`src/rtl/sram_model_core.sv`:
```
// Behavioural single-clock SRAM: one read port, one write port, backdoor-visible storage.
// Latency: write 1 edge; read 1 cycle when RAM_IS_SYNCHRONOUS=1, 0 cycles otherwise.
// Backpressure: none; every enabled access completes in the cycle it is presented.
//
// Ports:
//   ramclk     - sole clock, all state updates on its rising edge
//   n_rst      - asynchronous active-low reset (clears the read register only)
//   addr       - read address; also the write address when DUAL=0
//   addr_write - write address, used only when DUAL=1
//   wen / ren  - write / read enables (ren ignored in combinational-read mode)
//   wdat       - write data
//   rdat       - read data
module sram_model_core #(
    parameter int ADDR_WIDTH         = 8,
    parameter int DATA_WIDTH         = 8,
    parameter int RAM_IS_SYNCHRONOUS = 1,
    parameter int DUAL               = 0
) (
    input  logic                  ramclk,
    input  logic                  n_rst,
    input  logic [ADDR_WIDTH-1:0] addr,
    input  logic [ADDR_WIDTH-1:0] addr_write,
    input  logic                  wen,
    input  logic                  ren,
    input  logic [DATA_WIDTH-1:0] wdat,
    output logic [DATA_WIDTH-1:0] rdat
);

    localparam int DEPTH = 1 << ADDR_WIDTH;

    // Name and ascending range are relied on by hierarchical load/dump tasks.
    // Not reset, so contents loaded by a backdoor survive a reset pulse.
    logic [DATA_WIDTH-1:0] ram [0:DEPTH-1];

    logic [ADDR_WIDTH-1:0] waddr;

    assign waddr = (DUAL != 0) ? addr_write : addr;

    // Write process. Kept as a plain clocked block so a testbench may also
    // deposit values into ram hierarchically without a driver conflict.
    always @(posedge ramclk) begin
        if (n_rst && wen) begin
            ram[waddr] <= wdat;
        end
    end

    // Read path. The register samples ram before the write in the same edge
    // lands, which gives read-before-write on a same-word collision.
    generate
        if (RAM_IS_SYNCHRONOUS != 0) begin : g_sync_read
            logic [DATA_WIDTH-1:0] rdat_q;
            logic [DATA_WIDTH-1:0] rdat_d;

            assign rdat_d = ren ? ram[addr] : rdat_q;

            always_ff @(posedge ramclk or negedge n_rst) begin
                if (!n_rst) begin
                    rdat_q <= '0;
                end else begin
                    rdat_q <= rdat_d;
                end
            end

            assign rdat = rdat_q;
        end else begin : g_comb_read
            // Follows memory continuously, reset included.
            assign rdat = ram[addr];
        end
    endgenerate

    // Simulation-only guard against undefined addresses or data on enabled ports.
    always @(posedge ramclk) begin
        if (ren) begin
            assert (!$isunknown(addr))
                else $error("sram_model_core: X/Z on addr with ren=1");
        end
        if (wen) begin
            assert (!$isunknown(waddr))
                else $error("sram_model_core: X/Z on write address with wen=1");
            assert (!$isunknown(wdat))
                else $error("sram_model_core: X/Z on wdat with wen=1");
        end
    end

endmodule

```
`config.mk`:
```
export PLATFORM = ihp-sg13g2
export DESIGN_NAME = sram_model_core
export DESIGN_NICKNAME = d
export VERILOG_FILES = /design/src/rtl/sram_model_core.sv
export SDC_FILE = /design/constraint.sdc
export NUM_CORES = 2
export LEC_CHECK = 0
export ABC_CLOCK_PERIOD_IN_PS = 3900
export BUFFER_PORTS_ARGS = -buffer_cell sg13g2_buf_2
export CAP_MARGIN = 20
export CORE_AREA = 20 20 500 599
export DETAILED_ROUTE_END_ITERATION = 10
export DIE_AREA = 0 0 520 619
export PLACE_DENSITY = 0.85
export SETUP_SLACK_MARGIN = 0.5
export SLEW_MARGIN = 20
export SYNTH_ARGS = -nofsm -noshare
export SYNTH_HDL_FRONTEND = slang
export SYNTH_SLANG_ARGS = --single-unit
```
`constraint.sdc`:
```
create_clock -name ramclk -period 3.9 [get_ports ramclk]
set_clock_uncertainty 0.15 [all_clocks]
set_input_delay 0.39 -clock ramclk [delete_from_list [all_inputs] [get_ports ramclk]]
set_output_delay 0.39 -clock ramclk [all_outputs]
set_load 0.02 [all_outputs]
```
Word-level counts from Yosys, hierarchy flattened
Memories as Yosys holds them, arrays and structs flattened. A register that Yosys moved wholly into a read port is not among the register bits.
Cells that the tools add are included.
Widths: inputs -> output; s select.
{ "classes": {"muxes": 2, "reduce_logical": 2} }
{ "ops": {"columns": ["op", "n"], "rows": [
  ["$mux 1", 2],
  ["$logic_and 1x1->1", 1],
  ["$logic_not 1->1", 1]
]} }
{ "totals": {"register_bits": 0, "ramBits": 2048, "output_inout_bits": 8, "memories": 1} }
{ "mem_list": {"columns": ["memory", "depth", "width", "rd", "rd_clocked_by_memory_dff", "write_ports", "line", "source"], "rows": [
  ["ram", 256, 8, 1, 1, 1, "33", "logic [DATA_WIDTH-1:0] ram [0:DEPTH-1];"]
]} }

Logic depth before layout (Yosys ltp)
{ "logic_depth": {"ltp_word": 3, "depth_mapped": 13} }

Worst setup path before layout
OpenSTA, ideal clock, no wires.
{ "synth_path": {"path_type": "input to register", "startpoint": "in addr[1]", "endpoint": "reg g_sync_read.rdat_q[7] (netlist: rdat[7]), read port of ram", "setup_ps": 130, "arrival_ps": 1513, "required_ps": 3620, "path_slack_ps": 2107, "path_stages": 9, "path_cell_list": "buf_16 -> buf_8 -> buf_8 -> buf_4 -> mux4_1 -> mux4_1 -> a21o_1 -> nor4_2 -> a22oi_1"} }
{ "synth_lines": {"columns": ["item", "line", "source"], "rows": [
  ["start, declared", "21", "input logic [ADDR_WIDTH-1:0] addr,"],
  ["end, declared", "51", "logic [DATA_WIDTH-1:0] rdat_q;"]
]} }

Worst setup path after layout
{ "layout_path": {"startpoint": "in addr[3]", "endpoint": "mem ram[157][1]"} }
{ "layout_lines": {"columns": ["item", "line"], "rows": [
  ["end, declared", "33"]
]} }
No word-level cell before the write port.

==> flow_metrics.tcl <==
set metrics [dict create \
    postCtsSetupRepairBufs 0 \
    fp.dieH_microns 619 \
    grt_overflow 0 \
    grt_usage_pct 15.2 \
    drv_fanout 1 \
    syn_area_sq_um 179000 \
    syn_avg_cell_area_sq_um 27.3 \
    dominantRegCellSynth "dfrbpq_1" \
    synth.ff_latch_count 2056 \
    tns_ns 0 \
    placed_cells 8607 \
    grt_pass1_wl_microns 554000 \
    cts_made_buffers 338 \
    crit_arrival_ns 3.19 \
    antenna_cells 0 \
    fin_ws_ns 0.878 \
    syn_to_final_growth_pct 14.1 \
    clock.fmax_mhz 331 \
    tightest_slew_ns 0.911 \
    period_minus_slack_ns 3.02 \
    ys_seq_area_share_pct 56.3 \
    maxSlewViolCount 0 \
    start_kind "input port" \
    final_cell_count_no_fill 8950 \
    cp-end-kind "register" \
    worst-setup-path-type "in -> reg" \
    vias 61698 \
    dpl.hpwl_microns 288000 \
    coreArea_sq_um 276000 \
    first_pass_iters 5 \
    critPathRequiredTime_ns 4.06 \
    crit_fanout 8 \
    rows 152 \
    cts_buffer_depth 4 \
    numPortBuffers 27 \
    synth_area_leaders "dfrbpq_1, mux2_1, mux4_1" \
    top_layer "Metal5" \
    clkLatencyLatePin_ns 0.45 \
    routed_wl_microns 391000 \
    ir_drop_uv 8100 \
    hold_path_depth 2 \
    clockRootBuffer "buf_16" \
    place.gp.congestion 0.559 \
    synth_top_cell_area_share_pct 56.3 \
    vias_per_cell 6.89 \
    setup_viol_count_final 0 \
    hp-class "in -> reg" \
    netlist_instances 6557 \
    ff2ff_path_depth 7 \
    fin_crit_sh_pct 77.5 \
    drive_gt1_share_pct 5.44 \
    routedWlPerCell_microns 43.7 \
    h-tree-depth 6 \
    wl_metal3_microns 164000 \
    metal2_length_microns 195000 \
    dr.first_iter.drc_count 4815 \
    die_w_microns 520 \
    die-area_sq_um 322000 \
    fillerInstances 9795 \
    synth_cell_type_count 38 \
    final_area_sq_um 204000 \
    final_antenna_net_count 0 \
    first_global_vias 63310 \
    outcome "complete, but fails checks" \
    maxCapViolCount 0 \
    final-hold-violation-count 0 \
    place_area_sq_um 188000 \
    cts_repair_resize_count 0 \
    tap_cells 0 \
    antenna_found_initial 0 \
    synthTopCellsByCount "mux2_1, dfrbpq_1, mux4_1" \
    io_pins 36 \
    power_leakage_nw 6090 \
    violations "fanout limit" \
    fin_util_pct 74.0 \
    timing.slew.headroom_pct 63.6 \
    drcViolationCount 0 \
    start_util_pct 64.9 \
    power.density_nw_per_um2 250 \
    yosysMostFrequentCell "mux2_1" \
    ctsHoldBuffers 2 \
    metal4_length_microns 27800 \
    cts.clk_slew.worst_paths_ns 0.02 \
    grt_max_degree 17 \
    dp_slack_ns 0.564 \
    synth_top_area_cell "dfrbpq_1" \
    rsz0062_at_grt "false" \
    cts_num_sinks 2056 \
    fin_nets 8977 \
    cts_tree "built" \
    ys_warn_count 1 \
]
==> flip-flops by register name, summed over array words and instances (netlist names) <==
name	flops
rdat	8
ram	2048
==> per-layer routing <==
| metal | vias up | global-route usage, % |
|---|---|---|
| Metal1 | 28721 | - |
| Metal2 | 30052 | 37.1 |
| Metal3 | 2700 | 23.0 |
| Metal4 | 225 | 1.82 |
| Metal5 | - | 0.414 |
==> layout by cell type (no fill, tap or decap), types with 2 or more instances in the layout <==
cell type      Yosys  final
nor2b_1           19     19
inv_4              2      2
a21oi_2            2      2
nor2_1           126    126
inv_2              2      2
nor2_2            16     16
tiehi              1   2048
buf_2            112     89
and2_1            62     62
mux2_1          2118   2118
nor2b_2            2      2
nand3b_1           7      7
a221oi_1          29     29
nand4_1           23     23
buf_4            256     14
or3_1              3      3
nand2b_1         109    109
buf_1            247    687
nand3_1           64     64
buf_8            149      7
nor4_1             7      7
and4_1             4      4
nand2_1          249    249
nor4_2             6      6
inv_1             12     12
buf_16            30    341
a21o_1             4      4
a22oi_1          139    139
o21ai_1          142    142
dlygate4sd3_1      0      2
nor3_1            20     20
nand2_2            5      5
a21oi_1           50     50
or2_1              4      4
mux4_1           477    477
dfrbpq_1        2056   2056
==> final cells by class <==
cell class	count	area [sq um]	share of cell area, %
clock buffer	341	15500	7.59
inverter	16	102	0.0498
multi-input combinational	3690	66500	32.6
sequential	2056	101000	49.4
tie	2048	14900	7.29
timing repair buffer	799	6190	3.04
==> metrics by stage <==
| step | hold slack (ns) | power, W |
|---|---|---|
| 2_1_floorplan | 0.147 | 0.0315 |
| 3_3_place_gp | 0.156 | 0.0319 |
| 3_5_place_dp | 0.157 | 0.0320 |
| 4_1_cts | 0.00617 | 0.0508 |
| 5_1_grt | 0.0186 | 0.0518 |
| 6_report | 0.136 | 0.0511 |
==> cells by family after synthesis <==
kind of cell	synth area share, %
flip-flops	56.3
buffers and inverters	6.43
AO/OA/AOI/OAI	2.10
AND/OR/NAND/NOR	3.46
multiplexers	31.7
other	0.00406
==> path summary, 6_finish.rpt <==
kind | startpoint | endpoint | slack [ns]
max | addr[3] | ram[157][1]$_DFFE_PP_ | 0.88
min | wdat[0] | ram[78][0]$_DFFE_PP_ | 0.14
max reg2reg | ram[71][1]$_DFFE_PP_ | rdat[1]$_DFFE_PN0P_ | 1.95
min reg2reg | ram[105][6]$_DFFE_PP_ | ram[105][6]$_DFFE_PP_ | 0.16
max in group asynchronous | n_rst | rdat[3]$_DFFE_PN0P_ | 3.27
min in group asynchronous | n_rst | rdat[4]$_DFFE_PN0P_ | 0.31
==> report_power, final <==
part / total, W / internal (W) / switching [W]
logic: 0.00229 / 0.00104 / 0.00124
clock network: 0.0192 / 0.0127 / 0.00648
registers: 0.0296 / 0.0294 / 0.000221
total: 0.0511 / 0.0431 / 0.00795
==> worst max-delay path, stage by stage <==
cell and delay (ns):
buf_2 0.15, buf_1 0.24, nand2_1 0.25, nor3_1 0.76, buf_1 0.52, nand2_1 0.61, mux2_1 0.25
(Power assumes the default switching activity.)
